This run uses the IHP SG13G2 PDK with a modified .lib file. The gates' delay, capacitance and power values were changed, so the results differ from those of the original IHP SG13G2. The other PDK files (.lef, .gds, wire RC) are unchanged.

===== src/rtl/dmem_pkg.sv =====
// Shared types and default sizes for the two-port data memory arbiter.
package dmem_pkg;
  localparam int DATA_W_DEF    = 8;
  localparam int ADDR_W_DEF    = 8;
  localparam int MEM_DEPTH_DEF = 10;

  localparam logic PORT_CPU = 1'b0;
  localparam logic PORT_DBG = 1'b1;

  typedef enum logic [1:0] {
    IDLE   = 2'd0,
    ACCESS = 2'd1,
    RESP   = 2'd2
  } state_t;
endpackage


===== src/rtl/rr_arb2.sv =====
// Combinational two-way round-robin pick; on a tie the port not granted last wins.
module rr_arb2
  import dmem_pkg::*;
(
  input  logic req0,
  input  logic req1,
  input  logic last_grant,
  output logic grant,
  output logic valid
);
  always_comb begin
    valid = req0 | req1;
    grant = PORT_CPU;
    if (req0 && req1) begin
      grant = ~last_grant;
    end else if (req1) begin
      grant = PORT_DBG;
    end
  end
endmodule


===== src/rtl/data_mem_arbiter.sv =====
// Round-robin arbiter/sequencer sharing one data memory port between the CPU
// load/store unit (port 0) and the debug loader (port 1); 3 cycles per access.
module data_mem_arbiter
  import dmem_pkg::*;
#(
  parameter int DATA_W    = DATA_W_DEF,
  parameter int ADDR_W    = ADDR_W_DEF,
  parameter int MEM_DEPTH = MEM_DEPTH_DEF
) (
  input  logic              clk,
  input  logic              reset,
  input  logic              req0,
  input  logic              req1,
  input  logic              we0,
  input  logic              we1,
  input  logic [ADDR_W-1:0] addr0,
  input  logic [ADDR_W-1:0] addr1,
  input  logic [DATA_W-1:0] wdata0,
  input  logic [DATA_W-1:0] wdata1,
  output logic              ack0,
  output logic              ack1,
  output logic [DATA_W-1:0] rdata0,
  output logic [DATA_W-1:0] rdata1,
  output logic              err0,
  output logic              err1,
  output logic [ADDR_W-1:0] mem_address,
  output logic [DATA_W-1:0] mem_writeData,
  output logic              mem_read,
  output logic              mem_write,
  input  logic [DATA_W-1:0] mem_readData
);
  // Handshake: reqN/weN/addrN/wdataN are held by the requester until ackN pulses
  // for one cycle; reqN must be low in the cycle after ackN or it counts as new.

  state_t state, state_next;

  logic              grant, grant_valid;
  logic              port_q, we_q, oor_q, last_grant;
  logic              sel_we, sel_oor;
  logic [ADDR_W-1:0] sel_addr;
  logic [DATA_W-1:0] sel_wdata;

  rr_arb2 u_arb (
    .req0       (req0),
    .req1       (req1),
    .last_grant (last_grant),
    .grant      (grant),
    .valid      (grant_valid)
  );

  always_comb begin
    sel_we    = (grant == PORT_DBG) ? we1 : we0;
    sel_addr  = (grant == PORT_DBG) ? addr1 : addr0;
    sel_wdata = (grant == PORT_DBG) ? wdata1 : wdata0;
    // One extra bit so a depth equal to 2**ADDR_W still compares correctly.
    sel_oor   = {1'b0, sel_addr} >= (ADDR_W + 1)'(MEM_DEPTH);
  end

  always_comb begin
    state_next = state;
    unique case (state)
      IDLE:    if (grant_valid) state_next = ACCESS;
      ACCESS:  state_next = RESP;
      RESP:    state_next = IDLE;
      default: state_next = IDLE;
    endcase
  end

  always_ff @(posedge clk) begin
    if (reset) state <= IDLE;
    else       state <= state_next;
  end

  // Strobes are set on the IDLE->ACCESS edge and acks on the ACCESS->RESP edge,
  // so every output is a plain register with a one-cycle default of 0.
  always_ff @(posedge clk) begin
    if (reset) begin
      port_q        <= PORT_CPU;
      we_q          <= 1'b0;
      oor_q         <= 1'b0;
      last_grant    <= PORT_DBG;
      mem_address   <= '0;
      mem_writeData <= '0;
      mem_read      <= 1'b0;
      mem_write     <= 1'b0;
      ack0          <= 1'b0;
      ack1          <= 1'b0;
      err0          <= 1'b0;
      err1          <= 1'b0;
      rdata0        <= '0;
      rdata1        <= '0;
    end else begin
      mem_read  <= 1'b0;
      mem_write <= 1'b0;
      ack0      <= 1'b0;
      ack1      <= 1'b0;
      err0      <= 1'b0;
      err1      <= 1'b0;
      unique case (state)
        IDLE: begin
          if (grant_valid) begin
            port_q        <= grant;
            we_q          <= sel_we;
            oor_q         <= sel_oor;
            last_grant    <= grant;
            mem_address   <= sel_addr;
            mem_writeData <= sel_wdata;
            mem_read      <= !sel_we && !sel_oor;
            mem_write     <= sel_we && !sel_oor;
          end
        end
        ACCESS: begin
          if (port_q == PORT_DBG) begin
            ack1 <= 1'b1;
            err1 <= oor_q;
            if (!oor_q && !we_q) rdata1 <= mem_readData;
          end else begin
            ack0 <= 1'b1;
            err0 <= oor_q;
            if (!oor_q && !we_q) rdata0 <= mem_readData;
          end
        end
        default: ;
      endcase
    end
  end
endmodule


===== config.mk =====
export PLATFORM = ihp-sg13g2
export DESIGN_NAME = data_mem_arbiter
export DESIGN_NICKNAME = d
export VERILOG_FILES = /design/src/rtl/dmem_pkg.sv /design/src/rtl/rr_arb2.sv /design/src/rtl/data_mem_arbiter.sv
export SDC_FILE = /design/constraint.sdc
export NUM_CORES = 1
export LEC_CHECK = 0
export ABC_AREA = 1
export CAP_MARGIN = 30
export CORE_MARGIN = 20
export CORE_UTILIZATION = 56
export CTS_BUF_LIST = sg13g2_buf_8
export DETAILED_ROUTE_END_ITERATION = 7
export DONT_BUFFER_PORTS = 1
export HOLD_SLACK_MARGIN = 0.06
export LIB_FILES = /design/modified/sg13g2_stdcell_typ_1p20V_25C.lib
export PLACE_DENSITY = 0.85
export REMOVE_ABC_BUFFERS = 1
export SYNTH_ARGS = -nofsm -noshare
export SYNTH_HDL_FRONTEND = slang
export SYNTH_SLANG_ARGS = --single-unit

===== constraint.sdc =====
create_clock -name clk -period 1.26 [get_ports clk]
set_input_delay 0.063 -clock clk [delete_from_list [all_inputs] [get_ports clk]]
set_output_delay 0.063 -clock clk [all_outputs]
set_load 0.03 [all_outputs]

===== ihp-sg13g2_excerpts/config.mk =====
# Excerpt of ihp-sg13g2/config.mk
# A value set with ?= is a default, which the design's own settings replace.
export DONT_USE_CELLS += \
sg13g2_lgcp_1 \
sg13g2_sighold \
sg13g2_slgcp_1 \
sg13g2_dfrbp_2
export MIN_ROUTING_LAYER    ?= Metal2
export MAX_ROUTING_LAYER    ?= Metal5

===== ihp-sg13g2_excerpts/tech.lef =====
# Excerpt of ihp-sg13g2/lef/sg13g2_tech.lef
LAYER Metal1
  TYPE ROUTING ;
  DIRECTION HORIZONTAL ;
  PITCH 0.42 ;
  WIDTH 0.16 ;
END Metal1
LAYER Metal2
  TYPE ROUTING ;
  DIRECTION VERTICAL ;
  PITCH 0.48 ;
  WIDTH 0.20 ;
END Metal2
LAYER Metal3
  TYPE ROUTING ;
  DIRECTION HORIZONTAL ;
  PITCH 0.42 ;
  WIDTH 0.20 ;
END Metal3
LAYER Metal4
  TYPE ROUTING ;
  DIRECTION VERTICAL ;
  PITCH 0.48 ;
  WIDTH 0.20 ;
END Metal4
LAYER Metal5
  TYPE ROUTING ;
  DIRECTION HORIZONTAL ;
  PITCH 0.42 ;
  WIDTH 0.20 ;
END Metal5
# Excerpt of ihp-sg13g2/lef/sg13g2_stdcell.lef
SITE CoreSite
  CLASS CORE ;
  SIZE 0.48 BY 3.78 ;
END CoreSite

===== ihp-sg13g2_excerpts/setRC.tcl =====
# Excerpt of ihp-sg13g2/setRC.tcl
# Resistance in kohm and capacitance in pF, per um of wire. Final timing uses extracted values instead.
set_layer_rc -layer Metal2 -resistance 2.53519E-03 -capacitance 1.69121E-04
set_layer_rc -layer Metal3 -resistance 1.54329E-03 -capacitance 1.82832E-04
set_layer_rc -layer Metal4 -resistance 6.31424E-04 -capacitance 1.66454E-04
set_layer_rc -layer Metal5 -resistance 6.84051E-04 -capacitance 8.57431E-05
set_wire_rc -signal -resistance 2.07259E-03 -capacitance 1.73072E-04
set_wire_rc -clock -resistance 2.48603E-03 -capacitance 1.44812E-04

===== ihp-sg13g2_excerpts/modified/cells.lib =====
/* modified .lib (not the original values) */
/* An excerpt, not the whole library; the values are the modified ones that the flow read. It holds,
   for a selection of cell families, the type with the most total area after synthesis of the first
   run. It also covers part of the worst setup path after layout of the first run. Some of that
   path's arcs have their delay table, with only the index points near the path's slews and loads.
   Further tables are examples, with their first few index points only. Other cells, attributes and
   tables are omitted. */
/* /design/modified/sg13g2_stdcell_typ_1p20V_25C.lib (modified) */
library (sg13g2_stdcell_typ_1p20V_25C) {
  delay_model : table_lookup;
  capacitive_load_unit (1,pf);
  leakage_power_unit : "1pW";
  time_unit : "1ns";
  voltage_unit : "1V";
  nom_voltage : 1.2;
  power_lut_template (POWER_7x7ds1) {
    variable_1 : input_transition_time;
    variable_2 : total_output_net_capacitance;
  }
  lu_table_template (TIMING_DELAY_7x7ds1) {
    variable_1 : input_net_transition;
    variable_2 : total_output_net_capacitance;
  }
  power_lut_template (passive_POWER_7x1ds1) {
    variable_1 : input_transition_time;
  }
  cell (sg13g2_a21oi_1) {
    area : 9.072;
    cell_leakage_power : 257.573;
    pin (Y) {
      direction : "output";
      function : "!((A1*A2)+B1)";
      max_capacitance : 0.3;
      timing () {
        related_pin : "A1";
        timing_sense : negative_unate;
        timing_type : combinational;
        cell_rise (TIMING_DELAY_7x7ds1) {
          index_1 ("0.0186, 0.0966, 0.174");
          index_2 ("0.001, 0.0234");
          values ( \
            "0.064267, 0.244823", \
            "0.0995275, 0.289292", \
            "0.118829, 0.326679" \
          );
        }
      }
    }
    pin (A1) {
      direction : "input";
      capacitance : 0.00256183;
    }
    pin (A2) {
      direction : "input";
      capacitance : 0.00259207;
    }
    pin (B1) {
      direction : "input";
      capacitance : 0.00244655;
    }
  }
  cell (sg13g2_and2_1) {
    area : 9.072;
    cell_leakage_power : 249.074;
    pin (X) {
      direction : "output";
      function : "(A*B)";
      max_capacitance : 0.3;
      timing () {
        related_pin : "A";
        timing_sense : positive_unate;
        timing_type : combinational;
        cell_rise (TIMING_DELAY_7x7ds1) {
          index_1 ("0.0186, 0.0966");
          index_2 ("0.001, 0.0234");
          values ( \
            "0.0742532, 0.151292", \
            "0.110306, 0.188434" \
          );
        }
      }
    }
    pin (A) {
      direction : "input";
      capacitance : 0.00236458;
    }
    pin (B) {
      direction : "input";
      capacitance : 0.00235859;
    }
  }
  cell (sg13g2_buf_1) {
    area : 7.2576;
    pin (X) {
      direction : "output";
      function : "A";
      max_capacitance : 0.3;
      timing () {
        related_pin : "A";
        timing_sense : positive_unate;
        timing_type : combinational;
        cell_rise (TIMING_DELAY_7x7ds1) {
          index_1 ("0.0186, 0.0966");
          index_2 ("0.001, 0.0234");
          values ( \
            "0.0700783, 0.162594", \
            "0.116994, 0.210411" \
          );
        }
      }
    }
    pin (A) {
      direction : "input";
      capacitance : 0.00219549;
    }
  }
  cell (sg13g2_buf_8) {
    area : 23.5872;
    cell_leakage_power : 1239.92;
    pin (X) {
      direction : "output";
      function : "A";
      max_capacitance : 2.4;
      timing () {
        related_pin : "A";
        timing_sense : positive_unate;
        timing_type : combinational;
        cell_rise (TIMING_DELAY_7x7ds1) {
          index_1 ("0.174, 0.3294, 0.6408");
          index_2 ("0.001, 0.1872");
          values ( \
            "0.166769, 0.273901", \
            "0.21692, 0.330345", \
            "0.286066, 0.412965" \
          );
        }
      }
    }
    pin (A) {
      direction : "input";
      capacitance : 0.00830881;
    }
  }
  cell (sg13g2_dfrbpq_1) {
    area : 48.9888;
    cell_leakage_power : 1255.87;
    pin (Q) {
      direction : "output";
      function : "IQ";
      max_capacitance : 0.3;
    }
    pin (CLK) {
      direction : "input";
      capacitance : 0.00185569;
      internal_power () {
        rise_power (passive_POWER_7x1ds1) {
          index_1 ("0.0186, 0.0966, 0.174");
          values ( \
            "0.0113782, 0.0109803, 0.0110075" \
          );
        }
      }
    }
    pin (D) {
      direction : "input";
      capacitance : 0.000951145;
    }
    pin (RESET_B) {
      direction : "input";
      capacitance : 0.00340806;
    }
    ff (IQ,IQN) {
      clear : "RESET_B'";
      clocked_on : "CLK";
      next_state : "D";
    }
  }
  cell (sg13g2_dfrbpq_2) {
    area : 50.8032;
    pin (Q) {
      direction : "output";
      function : "IQ";
      max_capacitance : 0.6;
      timing () {
        related_pin : "CLK";
        timing_sense : non_unate;
        timing_type : rising_edge;
        cell_fall (TIMING_DELAY_7x7ds1) {
          index_1 ("0.0186, 0.0966");
          index_2 ("0.001, 0.0468, 0.078");
          values ( \
            "0.263538, 0.362087, 0.41748", \
            "0.322909, 0.421345, 0.476798" \
          );
        }
      }
    }
    pin (CLK) {
      direction : "input";
      capacitance : 0.00186197;
    }
    pin (D) {
      direction : "input";
      capacitance : 0.000953598;
    }
    pin (RESET_B) {
      direction : "input";
      capacitance : 0.00343758;
    }
    ff (IQ,IQN) {
      clear : "RESET_B'";
      clocked_on : "CLK";
      next_state : "D";
    }
  }
  cell (sg13g2_inv_1) {
    area : 5.4432;
    cell_leakage_power : 132.307;
    pin (Y) {
      direction : "output";
      function : "!(A)";
      max_capacitance : 0.3;
      timing () {
        related_pin : "A";
        timing_sense : negative_unate;
        timing_type : combinational;
        cell_rise (TIMING_DELAY_7x7ds1) {
          index_1 ("0.0186, 0.0966");
          index_2 ("0.001, 0.0234");
          values ( \
            "0.0351656, 0.145174", \
            "0.0681151, 0.217818" \
          );
        }
      }
    }
    pin (A) {
      direction : "input";
      capacitance : 0.00189252;
    }
  }
  cell (sg13g2_nand2_1) {
    area : 7.2576;
    cell_leakage_power : 121.868;
    pin (Y) {
      direction : "output";
      function : "!(A*B)";
      max_capacitance : 0.3;
      timing () {
        related_pin : "A";
        timing_sense : negative_unate;
        timing_type : combinational;
        cell_rise (TIMING_DELAY_7x7ds1) {
          index_1 ("0.0186, 0.0966");
          index_2 ("0.001, 0.0234");
          values ( \
            "0.0411196, 0.157217", \
            "0.0791071, 0.234419" \
          );
        }
      }
      internal_power () {
        related_pin : "B";
        rise_power (POWER_7x7ds1) {
          index_1 ("0.0186, 0.0966");
          index_2 ("0.001, 0.0234");
          values ( \
            "0.00147698, 0.00158869", \
            "0.00136147, 0.00148561" \
          );
        }
      }
    }
    pin (A) {
      direction : "input";
      capacitance : 0.00202015;
    }
    pin (B) {
      direction : "input";
      capacitance : 0.00208468;
    }
  }
  cell (sg13g2_nor2_1) {
    area : 7.2576;
    cell_leakage_power : 176.627;
    pin (Y) {
      direction : "output";
      function : "!(A+B)";
      max_capacitance : 0.3;
    }
    pin (A) {
      direction : "input";
      capacitance : 0.00264539;
    }
    pin (B) {
      direction : "input";
      capacitance : 0.00253958;
    }
  }
  cell (sg13g2_nor2_2) {
    area : 10.8864;
    pin (Y) {
      direction : "output";
      function : "!(A+B)";
      max_capacitance : 0.3;
      timing () {
        related_pin : "A";
        timing_sense : negative_unate;
        timing_type : combinational;
        cell_rise (TIMING_DELAY_7x7ds1) {
          index_1 ("0.0186, 0.0966, 0.174");
          index_2 ("0.001, 0.0234, 0.039");
          values ( \
            "0.0716982, 0.193289, 0.275839", \
            "0.114165, 0.249154, 0.333153", \
            "0.135755, 0.292529, 0.381427" \
          );
        }
      }
    }
    pin (A) {
      direction : "input";
      capacitance : 0.00504889;
    }
    pin (B) {
      direction : "input";
      capacitance : 0.00487576;
    }
  }
  cell (sg13g2_o21ai_1) {
    area : 9.072;
    cell_leakage_power : 165.898;
    pin (Y) {
      direction : "output";
      function : "!((A1+A2)*B1)";
      max_capacitance : 0.3;
      timing () {
        related_pin : "A2";
        timing_sense : negative_unate;
        timing_type : combinational;
        cell_rise (TIMING_DELAY_7x7ds1) {
          index_1 ("0.0186, 0.0966");
          index_2 ("0.001, 0.0234");
          values ( \
            "0.0643322, 0.238", \
            "0.0966871, 0.277191" \
          );
        }
      }
      internal_power () {
        related_pin : "B1";
        rise_power (POWER_7x7ds1) {
          index_1 ("0.0186, 0.0966");
          index_2 ("0.001, 0.0234");
          values ( \
            "0.00141543, 0.00184466", \
            "0.00128725, 0.0016474" \
          );
        }
      }
    }
    pin (A1) {
      direction : "input";
      capacitance : 0.0032704;
    }
    pin (A2) {
      direction : "input";
      capacitance : 0.00324038;
    }
    pin (B1) {
      direction : "input";
      capacitance : 0.00311334;
    }
  }
  cell (sg13g2_or2_1) {
    area : 9.072;
    cell_leakage_power : 145.917;
    pin (X) {
      direction : "output";
      function : "(A+B)";
      max_capacitance : 0.3;
      timing () {
        related_pin : "A";
        timing_sense : positive_unate;
        timing_type : combinational;
        cell_rise (TIMING_DELAY_7x7ds1) {
          index_1 ("0.0186, 0.0966, 0.174");
          index_2 ("0.001, 0.0234, 0.039");
          values ( \
            "0.062567, 0.135799, 0.184009", \
            "0.103819, 0.177631, 0.225901", \
            "0.130422, 0.205199, 0.253423" \
          );
        }
      }
    }
    pin (A) {
      direction : "input";
      capacitance : 0.00165406;
    }
    pin (B) {
      direction : "input";
      capacitance : 0.00153907;
    }
  }
  cell (sg13g2_tiehi) {
    area : 7.2576;
    cell_leakage_power : 98.7124;
    pin (L_HI) {
      direction : "output";
      function : "1";
    }
  }
}

The following results are with the modified .lib, not the original.
=== After elaboration in Yosys (flattened, before gate mapping) ===
Cells that the tools add are included.

* Flip-flop bits (word level): 44
* Latch bits: 0
* Bits in writable memories: 0
* ROM bits: 0
* Output and inout port bits: 38
* Word-level logic and storage cells: 49
* Memories: 0

* $add $sub $neg: 0
* Multiply operators: 0
* Divide/modulo/power cells: 0
* Magnitude comparators: 1
* Equality and inequality tests: 2
* Shifts and indexed selects: 0
* Multiplexer cells: 9
* Bitwise logic cells: 6
* Reduce and logical (&&, ||, !) cells: 16

{| class="wikitable"
|+ Operators by type and width
! operator !! number
|-
| 8-bit two-way mux || 2
|-
| 3-bit OR reduction || 3
|-
| 8-bit by 4-bit greater-or-equal comparator with 1-bit output, second input constant || 1
|-
| 3-bit AND reduction || 2
|-
| 1-bit two-way mux || 5
|-
| 1-bit NOT || 5
|-
| 1-bit logical AND || 4
|-
| 1-bit logical NOT || 4
|-
| 2-bit case mux with 2 select lines || 1
|-
| 2-bit by 1-bit equality test with 1-bit output, second input constant || 1
|-
| 2-bit logical NOT || 1
|-
| 2-bit two-way mux || 1
|-
| 2-bit inequality test, second input constant || 1
|-
| 2-bit AND reduction || 1
|-
| 2-bit OR reduction || 1
|-
| 1-bit OR || 1
|}

=== Longest topological paths before layout ===
Gate-level depths: netlist of the first run.

* Depth after elaboration: 6
* Gate-level depth with buffers: 8
* Mapped depth without buffers: 8

=== Hierarchy ===
Synthesis of the first run repeated with hierarchy kept, for this count alone.

* Cell total of the unflattened synthesis: 215
* Area total of the unflattened synthesis: 3670.5 sq um

{| class="wikitable"
|+ Modules (own cells, without submodules)
! module !! instances !! cells each !! area each (sq um)
|-
| data_mem_arbiter || 1 || 212 || 3639.7
|-
| rr_arb2 || 1 || 3 || 30.8
|}

=== Worst setup path before layout of the first run ===
Ideal clock, no wire load.

* Path type: reg-to-reg
* Start point: register state[1]
* End point: register rdata0[3]
* Data arrival time: 1.194 ns
* Slack: -0.137 ns
* Stages on the path, launching flop included: 8
* Buffers on the path: 1
* Cell sequence: dfrbpq_1 inv_1 nand2_2 or3_1 nor2_2 buf_8 o21ai_1 a21oi_1

* Word-level cells in the longest chain between the ends: 2

{| class="wikitable"
|+ Ends and longest elaborated chain
! what !! line !! RTL
|-
| start: declaration || data_mem_arbiter.sv:35 || <nowiki>state_t state, state_next;</nowiki>
|-
| start signal: assignment || data_mem_arbiter.sv:71 || <nowiki>else state <= state_next;</nowiki>
|-
| 2-bit by 1-bit equality test with 1-bit output || data_mem_arbiter.sv:99 || <nowiki>unique case (state)</nowiki>
|-
| 3-bit AND reduction (no line) || n/a ||
|-
| end signal: assignment || data_mem_arbiter.sv:120 || <nowiki>if (!oor_q && !we_q) rdata0 <= mem_readData;</nowiki>
|-
| end: declaration || data_mem_arbiter.sv:22 || <nowiki>output logic [DATA_W-1:0] rdata0,</nowiki>
|}

Every way passes these cells.
A chain may end at the register's enable or synchronous reset.

=== Worst setup path after layout of the first run ===
* Start point: register state[1]
* End point: register mem_writeData[7]

* Word-level cells in the longest chain between the ends: 2

{| class="wikitable"
|+ Ends and longest elaborated chain
! what !! line !! RTL
|-
| 2-bit logical NOT || data_mem_arbiter.sv:99 ||
|-
| 2-bit AND reduction (no line) || n/a ||
|-
| end signal: assignment || data_mem_arbiter.sv:107 || <nowiki>mem_writeData <= sel_wdata;</nowiki>
|-
| end: declaration || data_mem_arbiter.sv:27 || <nowiki>output logic [DATA_W-1:0] mem_writeData,</nowiki>
|}

Every way passes these cells.

=== The excerpt's cells in the synthesized netlist of the first run ===
{| class="wikitable"
|+ Instances and area
! cell !! number !! area (sq um)
|-
| dfrbpq_1 || 44 || 2155.5
|-
| o21ai_1 || 52 || 471.7
|-
| nand2_1 || 26 || 188.7
|-
| a21oi_1 || 18 || 163.3
|-
| nor2_1 || 14 || 101.6
|-
| inv_1 || 16 || 87.1
|-
| nor2_2 || 5 || 54.4
|-
| buf_8 || 2 || 47.2
|-
| and2_1 || 4 || 36.3
|-
| or2_1 || 3 || 27.2
|-
| buf_1 || 2 || 14.5
|-
| tiehi || 1 || 7.3
|-
| other types (10) || 19 || 199.6
|-
| all cells || 206 || 3554.4
|}

=== Slew, load and delay along the final worst setup path of the first run ===
With extracted wires. A load is pins plus wire; the timer also models wire resistance, so a delay can differ from the table's value at that load.

* Path type: reg-to-reg
* Launch clock arrival: 0.2521 ns

{| class="wikitable"
|+ Arcs
! cell !! arc !! transitions !! input wire delay (ns) !! input slew (ns) !! fanout !! load (pF) !! cell delay (ns)
|-
| dfrbpq_2 || CLK to Q || rise to fall || 0.0000 || 0.0384 || 2 || 0.0138 || 0.3062
|-
| nor2_2 || A to Y || fall to rise || 0.0001 || 0.0542 || 2 || 0.0110 || 0.1483
|-
| o21ai_1 || B1 to Y || rise to fall || 0.0001 || 0.1223 || 2 || 0.0120 || 0.1256
|-
| nor2_2 || A to Y || fall to rise || 0.0002 || 0.1037 || 4 || 0.0261 || 0.2676
|-
| buf_8 || A to X || rise to rise || 0.0002 || 0.2270 || 8 || 0.0459 || 0.2100
|-
| buf_1 || A to X || rise to rise || 0.0006 || 0.0612 || 1 || 0.0049 || 0.1120
|-
| o21ai_1 || B1 to Y || rise to fall || 0.0000 || 0.0436 || 1 || 0.0063 || 0.0672
|-
| o21ai_1 || A2 to Y || fall to rise || 0.0001 || 0.0645 || 1 || 0.0043 || 0.1099
|}

* Data arrival time: 1.6003 ns
* Data required time: 1.3018 ns
* Slack: -0.2985 ns

The following results are with the modified .lib, not the original.
==> results of run 1 <==
## power by group
group | internal, uW | switching [uW] | total [uW]
clock network | 540 | 306 | 846
logic | 172 | 228 | 400
registers | 2080 | 59.6 | 2140
## cells in the mapped netlist
cell	instances	share of area
or3_1	1	0.0036
o21ai_1	52	0.13
nor3_2	1	0.0046
a21o_1	1	0.0036
buf_8	2	0.013
buf_1	2	0.0041
tiehi	1	0.0020
inv_4	1	0.0031
or2_1	3	0.0077
nor3_1	3	0.0077
dfrbpq_1	44	0.61
nor2_1	14	0.029
a21oi_1	18	0.046
inv_2	1	0.0020
nand2_1	26	0.053
inv_1	16	0.025
a21oi_2	2	0.0082
nand2_2	1	0.0031
buf_2	5	0.013
nor2_2	5	0.015
and2_1	4	0.010
nand2b_1	3	0.0077
## final cells by class
cell class | count | area [sq um] | area share
multi-input cells | 134 | 1230 | 0.244
clock inverters | 4 | 21.8 | 0.00430
clock buffers | 9 | 212 | 0.0419
repair buffers | 86 | 1010 | 0.199
tie cells | 44 | 319 | 0.0631
flip-flops and latches | 44 | 2160 | 0.426
inverters | 18 | 109 | 0.0215
## stage by stage
step	total power, uW	hold WS, ns	area (sq um)	cells	utilization
global route	3480	0.0881	5060	339	0.846
global placement	2430	0.148	4200	293	0.701
CTS	3360	0.0688	4970	336	0.831
detailed placement	2440	0.154	4200	293	0.701
finish	3380	0.0715	5060	339	0.846
floorplan	2320	0.142	3760	240	-
## path summary, 6_finish.rpt
path | start | endpoint | cells after the start
setup / recovery | state[1]$_SDFFE_PP0P_ | mem_writeData[7]$_SDFFE_PP0P_ | 7
hold / removal | wdata1[1] | mem_writeData[1]$_SDFFE_PP0P_ | 2
setup reg to reg | state[1]$_SDFFE_PP0P_ | mem_writeData[7]$_SDFFE_PP0P_ | 7
hold reg to reg | mem_address[1]$_SDFFE_PP0P_ | mem_address[1]$_SDFFE_PP0P_ | 2
## timing repair
item                                   in CTS  in global routing
hold buffers                               26                  0
setup endpoints to repair                  37                 41
pin swaps                                   2                  6
resized for setup                          16                 13
setup buffers                               4                  3
endpoints found under the hold margin      32                  0
## critical path, delay by kind of cell, from the launching register on
family | cells | cell delay, ns
compound gates | 3 | 0.31
buf+inv | 2 | 0.32
flops | 1 | 0.31
simple gates | 2 | 0.42
## flip-flops by register name, summed over array words and instances, names as in the netlist, 2 cells and up
signal / flops
mem_address: 8
mem_writeData: 8
rdata0: 8
rdata1: 8
state: 2
## per-layer routing
layer,GRT usage,wire (um),share of wire
Metal5,0,0,0
Metal4,0.00439,549,0.061
Metal3,0.127,3670,0.41
Metal2,0.233,4840,0.53
## cell families after synthesis
kind of cell	after synthesis	share of synthesized area
AOI/OAI and AO/OA	73	0.190
and+or+nand+nor	61	0.141
DFF	44	0.606
buffers and inverters	27	0.0597
other	1	0.00204
==> results.ini, run 1 <==
[power]
p_per_area_nw_per_um2=668
irDropWorstVdd_uv=4050
leakage_uw=0.200

[critical_path]
end_kind=flip-flop
start_kind=flip-flop
critical_path.max_fanout=8
cp_cell_sequence=nor2_2 -> o21ai_1 -> nor2_2 -> buf_8 -> buf_1 -> o21ai_1 -> o21ai_1
crit_path_frequent_cell=o21ai_1
crit_type=reg -> reg
arrival_ns=1.60
cp_data_required_time_ns=1.30
rrSetupSlack_ns=-0.30
cp_slowest_cell=dfrbpq_2
max_stage_delay_ns=0.31

[timing]
rsz0062_at_grt=yes
post-route-period-util=1.24
finalClockSkew_ns=0.00329
tightest_slew_ns=0.263
fanout_violations=0
finalHoldViolations=0
finalSetupTns_ns=-7.37
slew_headroom=0.895
max_freq_mhz=642
fin_ws_ns=-0.299
slew_viol_final=0
fin_crit_ns=1.56
final-setup-viol-count=38

[cells_and_area]
antennaDiodeCount=0
layout_common_cells=52 x o21ai_1, 45 x buf_1, 44 x tiehi, 42 x dfrbpq_1, 26 x dlygate4sd3_1
final_nets=383
syn_to_final_growth_pct=42.5
drive_gt1_frac=0.150
layout_commonest_cell=o21ai_1
n_fill_cell=183

[routing]
drt_wl_total_um=9060
via_per_inst=5.49
vias=1861
drc_errors=0
drt_iter0_drc=130
ant_nets=0
wl_per_cell_um=26.7
drt_first_pass_iters=4

[global_route]
gr-total-overflow=0
grt_pass1_wl_um=13200
grt_usage=0.0875
grt_antenna_before_repair=0
grt_pass1_vias=1890
grt_max_degree=9

[die]
rows=20
core_sq_um=5990
dieArea_sq_um=14300
initial_core_util=0.594
pin_count=84
tap_cells=0
die_w_um=120
die_h_um=120

[clock_network]
clockBufferDepth=2
htreeDepth=3
cts_tree=done
clockRootBuffer=buf_8
cts_sinks=44
path_clk_slew_ns=0.04
cts_buffers=9
clk_latency_ns=0.25

[yosys]
ys_seq_area_frac=0.606
synth_seq_cells=44
syn-cell-area_sq_um=3550
synth_cell_types=22
synthCells=206
avgSynthCellArea_sq_um=17.3
ys_warn_count=1

[flow_run]
maxCapViolations=0

[place]
dp_hpwl_um=5900
preCtsSetupSlack_ns=-0.295
portBuffers=0
gp_congestion=0.564

[status]
violations=negative setup slack
outcome=finished, violations left

[min_path]
hold_path.class=in -> reg

(Power assumes the default switching activity.)
==> inputs of run 2 (changes only) <==
- CORE_UTILIZATION: 56 -> 55
- PLACE_DENSITY: 0.85 -> 0.84
- TNS_END_PERCENT: default -> 20
The following results are with the modified .lib, not the original.
==> results.ini, run 2 (synthesized netlist as in run 1, its figures left out) <==
[power]
switching_share=0.179  ; was 0.176
p_switching_uw=613  ; was 594 uW
combPwrFrac=0.128  ; was 0.118
leakage_uw=0.200  ; about the same
irDropWorstVdd_uv=7270  ; was 4050 uV
finalPower_uw=3420  ; was 3380 uW
clkPwrFrac=0.247  ; was 0.250
p_per_area_nw_per_um2=662  ; was 668 nW/um^2
seqPwrFrac=0.625  ; was 0.632
p_int_uw=2810  ; was 2790 uW

[critical_path]
path_buf_inv=3  ; was 2
max_stage_delay_ns=0.33  ; was 0.31 ns
arrival_ns=1.66  ; was 1.60 ns
cp_slowest_cell=dfrbpq_2  ; unchanged
end_kind=flip-flop  ; unchanged
cp_cell_sequence=a21oi_2 -> buf_1 -> o21ai_1 -> inv_2 -> nor2_2 -> inv_2 -> nor3_2  ; was nor2_2 -> o21ai_1 -> nor2_2 -> buf_8 -> buf_1 -> o21ai_1 -> o21ai_1
critical_path.max_fanout=7  ; was 8
start_kind=flip-flop  ; unchanged
crit_type=reg -> reg  ; unchanged
crit_family=simple AND/OR/NAND/NOR gates  ; unchanged
cp_data_required_time_ns=1.26  ; was 1.30 ns
crit_path_frequent_cell=inv_2  ; was o21ai_1

[clock_network]
clk_latency_ns=0.25  ; about the same
htreeDepth=3  ; unchanged
clockRootBuffer=buf_8  ; unchanged
clockBufferDepth=2  ; unchanged
cts_sinks=44  ; unchanged
path_clk_slew_ns=0.04  ; about the same
cts_tree=done  ; unchanged
cts_buffers=9  ; unchanged

[place]
postPlaceCellArea_sq_um=4240  ; was 4200 sq um
dp.cells=299  ; was 293
dp_hpwl_um=6260  ; was 5900 um
portBuffers=0  ; unchanged
gp_congestion=0.566  ; was 0.564

[routing]
drt_iter0_drc=112  ; was 130
vias=1983  ; was 1861
drt_first_pass_iters=4  ; unchanged
wl_per_cell_um=29.0  ; was 26.7 um
drt_wl_total_um=10100  ; was 9060 um
via_per_inst=5.71  ; was 5.49
ant_nets=0  ; unchanged
drc_errors=0  ; unchanged

[timing]
finalClockSkew_ns=0.00480  ; was 0.00329 ns
fin_ws_ns=-0.402  ; was -0.299 ns
finalSetupTns_ns=-7.63  ; was -7.37 ns
rsz0062_at_grt=yes  ; unchanged
slew_viol_final=0  ; unchanged
tightest_slew_ns=0.287  ; was 0.263 ns
fanout_violations=0  ; unchanged
final-setup-viol-count=39  ; was 38
post-route-period-util=1.32  ; was 1.24
fin_crit_ns=1.66  ; was 1.56 ns
max_freq_mhz=602  ; was 642 MHz
finalHoldViolations=0  ; unchanged
slew_headroom=0.886  ; was 0.895

[global_route]
grt_pass1_wl_um=13700  ; was 13200 um
grt_util_metal2=0.245  ; was 0.233
metal4_usage=0.00600  ; was 0.00439
grt_busiest_layer=Metal2  ; unchanged
gr-total-overflow=0  ; unchanged
grt_pass1_vias=1914  ; was 1890
grt_max_degree=9  ; unchanged
grt_use_metal3=0.129  ; was 0.127
grt_antenna_before_repair=0  ; unchanged
grt_usage=0.0911  ; was 0.0875

[die]
initial_core_util=0.587  ; was 0.594
rows=20  ; unchanged
dieArea_sq_um=14500  ; was 14300 sq um
pin_count=84  ; unchanged
tap_cells=0  ; unchanged
die_h_um=120  ; about the same
core_sq_um=6060  ; was 5990 sq um
die_w_um=120  ; about the same

[cells_and_area]
drive_gt1_frac=0.150  ; about the same
layout_commonest_cell=o21ai_1  ; unchanged
layout_common_cells=52 x o21ai_1, 48 x buf_1, 44 x tiehi, 42 x dfrbpq_1, 27 x dlygate4sd3_1  ; was 52 x o21ai_1, 45 x buf_1, 44 x tiehi, 42 x dfrbpq_1, 26 x dlygate4sd3_1
final_cells=347  ; was 339
final_nets=391  ; was 383
fin_area_sq_um=5160  ; was 5060 sq um
syn_to_final_growth_pct=45.2  ; was 42.5%
antennaDiodeCount=0  ; unchanged

[flow_run]
maxCapViolations=0  ; unchanged

[status]
outcome=finished, violations left  ; unchanged
violations=negative setup slack  ; unchanged

[min_path]
hold_path.class=in -> reg  ; unchanged

## run 2: cell count changes in the layout (fill, tap and decap cells not counted), moves of 2 or more
cell,before,now
nor3_1,1,3
buf_1,45,48
buf_2,6,8
nor3_2,3,1
## run 2: final timing paths
check                                            startpoint                          end  slack, ns  cells after the start
worst max register to register      last_grant$_SDFFE_PP1P_         mem_write$_SDFF_PP0_      -0.40                      7
worst max-delay path                last_grant$_SDFFE_PP1P_         mem_write$_SDFF_PP0_      -0.40                      7
worst min-delay path                               addr1[4]  mem_address[4]$_SDFFE_PP0P_       0.18                      3
worst min register to register  mem_address[1]$_SDFFE_PP0P_  mem_address[1]$_SDFFE_PP0P_       0.46                      2
## run 2: what timing repair did
item                       in CTS  in global routing
pin swaps                       8                  8
setup buffers                   8                  3
gates resized for setup        20                 12
setup endpoints to repair      39                 39
hold buffers                   26                  1
hold endpoints to repair       32                  1
## run 2: worst reg2reg max path: stages (launching register included)
cell and delay [ns]:
dfrbpq_2 0.33, a21oi_2 0.20, buf_1 0.18, o21ai_1 0.13, inv_2 0.10, nor2_2 0.18, inv_2 0.09, nor3_2 0.20
## run 2: metal layers
metal / vias up / routed length, um
Metal1: 954 / -
Metal2: 898 / 5000
Metal3: 129 / 4040
Metal4: 2 / 1020
Metal5: - / 6
## run 2: power by group through the flow
| stage | clock [uW] | combinational, uW | sequential (uW) |
|---|---|---|---|
| finish | 845 | 438 | 2140 |
| global route | 907 | 471 | 2140 |
| CTS | 844 | 389 | 2130 |
| detailed placement | 0 | 301 | 2150 |
| global placement | 0 | 289 | 2150 |
| floorplan | 0 | 115 | 2200 |
## run 2: metrics by stage
stage	setup slack, ns	hold slack [ns]	util
after floorplan	-0.339	0.142	-
after global placement	-0.187	0.149	0.698
after detailed placement	-0.266	0.148	0.699
after CTS	-0.232	0.0661	0.834
after global routing	-0.487	0.179	0.852
final	-0.402	0.177	0.852
## run 2: area by class of cell
class / count / area [sq um]
fillers: 188 / 898
clock buffers: 9 / 212
flip-flops and latches: 44 / 2160
repair buffers: 94 / 1120
inverters: 18 / 109
tie cells: 44 / 319
multi-input cells: 134 / 1220
clock inverters: 4 / 21.8
==> inputs of run 3 (changes only) <==
- clock period: 1.26 -> 1.4 ns (I/O delays scaled with it)
The following results are with the modified .lib, not the original.
==> results.ini, run 3 (synthesized netlist as in run 1, its figures left out) <==
[timing]
fin_ws_ns=-0.118  ; was -0.402 ns
slew_viol_final=0  ; unchanged
slew_headroom=0.880  ; was 0.886
fanout_violations=0  ; unchanged
tightest_slew_ns=0.300  ; was 0.287 ns
max_freq_mhz=659  ; was 602 MHz
final-setup-viol-count=23  ; was 39
finalClockSkew_ns=0.00238  ; was 0.00480 ns
post-route-period-util=1.08  ; was 1.32
fin_crit_ns=1.52  ; was 1.66 ns
rsz0062_at_grt=yes  ; unchanged
finalHoldViolations=0  ; unchanged

[place]
gp_congestion=0.561  ; was 0.566
dp_hpwl_um=6130  ; was 6260 um
postPlaceCellArea_sq_um=4050  ; was 4240 sq um
portBuffers=0  ; unchanged
dp.cells=276  ; was 299

[cells_and_area]
fin_area_sq_um=4940  ; was 5160 sq um
utilization=0.816  ; was 0.852
syn_to_final_growth_pct=39.1  ; was 45.2%
final_nets=363  ; was 391
final_cells=319  ; was 347
drive_gt1_frac=0.176  ; was 0.150
antennaDiodeCount=0  ; unchanged
layout_common_cells=52 x o21ai_1, 44 x tiehi, 41 x dfrbpq_1, 27 x dlygate4sd3_1, 21 x buf_1  ; was 52 x o21ai_1, 48 x buf_1, 44 x tiehi, 42 x dfrbpq_1, 27 x dlygate4sd3_1
layout_commonest_cell=o21ai_1  ; unchanged

[critical_path]
start_kind=flip-flop  ; unchanged
r2r-end=rdata1[5]$_SDFFE_PP0P_  ; was mem_write$_SDFF_PP0_
cp_data_required_time_ns=1.43  ; was 1.26 ns
arrival_ns=1.55  ; was 1.66 ns
rr_startpoint=state[1]$_SDFFE_PP0P_  ; was last_grant$_SDFFE_PP1P_
reg2reg_depth=7  ; unchanged
crit_path_start=state[1]$_SDFFE_PP0P_  ; was last_grant$_SDFFE_PP1P_
rrSetupSlack_ns=-0.12  ; was -0.40 ns
crit_type=reg -> reg  ; unchanged
end_kind=flip-flop  ; unchanged
endpoint=rdata1[5]$_SDFFE_PP0P_  ; was mem_write$_SDFF_PP0_
critical_path.max_fanout=7  ; unchanged

[die]
dieArea_sq_um=14500  ; unchanged
pin_count=84  ; unchanged
die_w_um=120  ; unchanged
die_h_um=120  ; unchanged
initial_core_util=0.587  ; unchanged
tap_cells=0  ; unchanged
rows=20  ; unchanged
core_sq_um=6060  ; unchanged

[clock_network]
clk_latency_ns=0.25  ; about the same
clockRootBuffer=buf_8  ; unchanged
htreeDepth=3  ; unchanged
path_clk_slew_ns=0.04  ; about the same
cts_buffers=9  ; unchanged
cts_sinks=44  ; unchanged
cts_tree=done  ; unchanged
clockBufferDepth=2  ; unchanged

[power]
p_per_area_nw_per_um2=608  ; was 662 nW/um^2
p_switching_uw=512  ; was 613 uW
seqPwrFrac=0.660  ; was 0.625
switching_share=0.170  ; was 0.179
leakage_uw=0.213  ; was 0.200 uW
p_int_uw=2500  ; was 2810 uW
clkPwrFrac=0.248  ; was 0.247
combPwrFrac=0.092  ; was 0.128
irDropWorstVdd_uv=4760  ; was 7270 uV
finalPower_uw=3010  ; was 3420 uW

[routing]
wl_per_cell_um=28.0  ; was 29.0 um
ant_nets=0  ; unchanged
drc_errors=0  ; unchanged
wl_metal4_um=212  ; was 1020 um
metal2_length_um=5020  ; was 5000 um
drt_iter0_drc=105  ; was 112
drt_wl_total_um=8940  ; was 10100 um
vias=1731  ; was 1983
wl_metal3_um=3710  ; was 4040 um
via_per_inst=5.43  ; was 5.71
drt_first_pass_iters=4  ; unchanged

[min_path]
hold_depth=2  ; was 3
hold_path.class=in -> reg  ; unchanged

[global_route]
grt_antenna_before_repair=0  ; unchanged
grt_max_degree=9  ; unchanged
grt_usage=0.0856  ; was 0.0911
gr-total-overflow=0  ; unchanged
grt_pass1_vias=1736  ; was 1914
grt_pass1_wl_um=12900  ; was 13700 um

[flow_run]
maxCapViolations=0  ; unchanged

[status]
violations=negative setup slack  ; unchanged
outcome=finished, violations left  ; unchanged

-- run 3: cell count changes in the layout (fill, tap and decap cells not counted), sizes merged --
cell / delta
buf: -28
-- run 3: area by class of cell --
type	count	area (sq um)
fill	203	1120
inverter	18	109
clock inverter	4	21.8
clock buffer	9	212
sequential	44	2160
timing repair buffer	66	887
tie	44	319
multi-input combinational	134	1230
-- run 3: worst min path at each step --
stage              from                           to  slack, ns
6_report       addr0[3]  mem_address[3]$_SDFFE_PP0P_       0.09
5_1_grt        addr1[0]  mem_address[0]$_SDFFE_PP0P_       0.08
3_3_place_gp      reset          port_q$_SDFFE_PP0P_       0.16
3_5_place_dp      reset          port_q$_SDFFE_PP0P_       0.16
2_1_floorplan     reset          port_q$_SDFFE_PP0P_       0.15
4_1_cts        addr1[0]  mem_address[0]$_SDFFE_PP0P_       0.07
-- run 3: per-layer routing --
| metal | up-vias | part of all wire | GRT usage |
|---|---|---|---|
| Metal2 | 781 | 0.56 | 0.233 |
| Metal3 | 43 | 0.42 | 0.123 |
| Metal4 | 0 | 0.024 | 0.000667 |
| Metal1 | 907 | - | - |
| Metal5 | - | 0 | 0 |
-- run 3: stage by stage --
stage / hold WS (ns) / TNS [ns] / setup WS [ns]
floorplan: 0.149 / -0.431 / -0.199
global placement: 0.155 / -0.0745 / -0.0134
detailed placement: 0.160 / -1.74 / -0.174
CTS: 0.0696 / -0.808 / -0.0874
global route: 0.0768 / -5.65 / -0.225
finish: 0.0894 / -1.34 / -0.118
-- run 3: power groups by stage --
| stage | Sequential [uW] | Combinational (uW) | Clock [uW] |
|---|---|---|---|
| final | 1990 | 277 | 746 |
| after global routing | 1990 | 304 | 818 |
| after CTS | 1990 | 240 | 758 |
| after detailed placement | 2010 | 174 | 0 |
| after global placement | 2000 | 165 | 0 |
| after floorplan | 1980 | 103 | 0 |
-- run 3: worst max-delay path, stage by stage (launching register included) --
cell and delay [ns]:
dfrbpq_2 0.30, inv_2 0.05, nand2_2 0.08, or3_1 0.18
nor2_2 0.24, buf_8 0.20, o21ai_1 0.11, a21oi_2 0.13
-- run 3: timing repair --
action,4_1_cts,5_1_grt
resized for setup,21,19
setup buffers,2,1
endpoints found under the setup margin,36,39
hold buffers,27,0
hold endpoints to repair,33,0
cloned,0,0
pin swaps,5,5
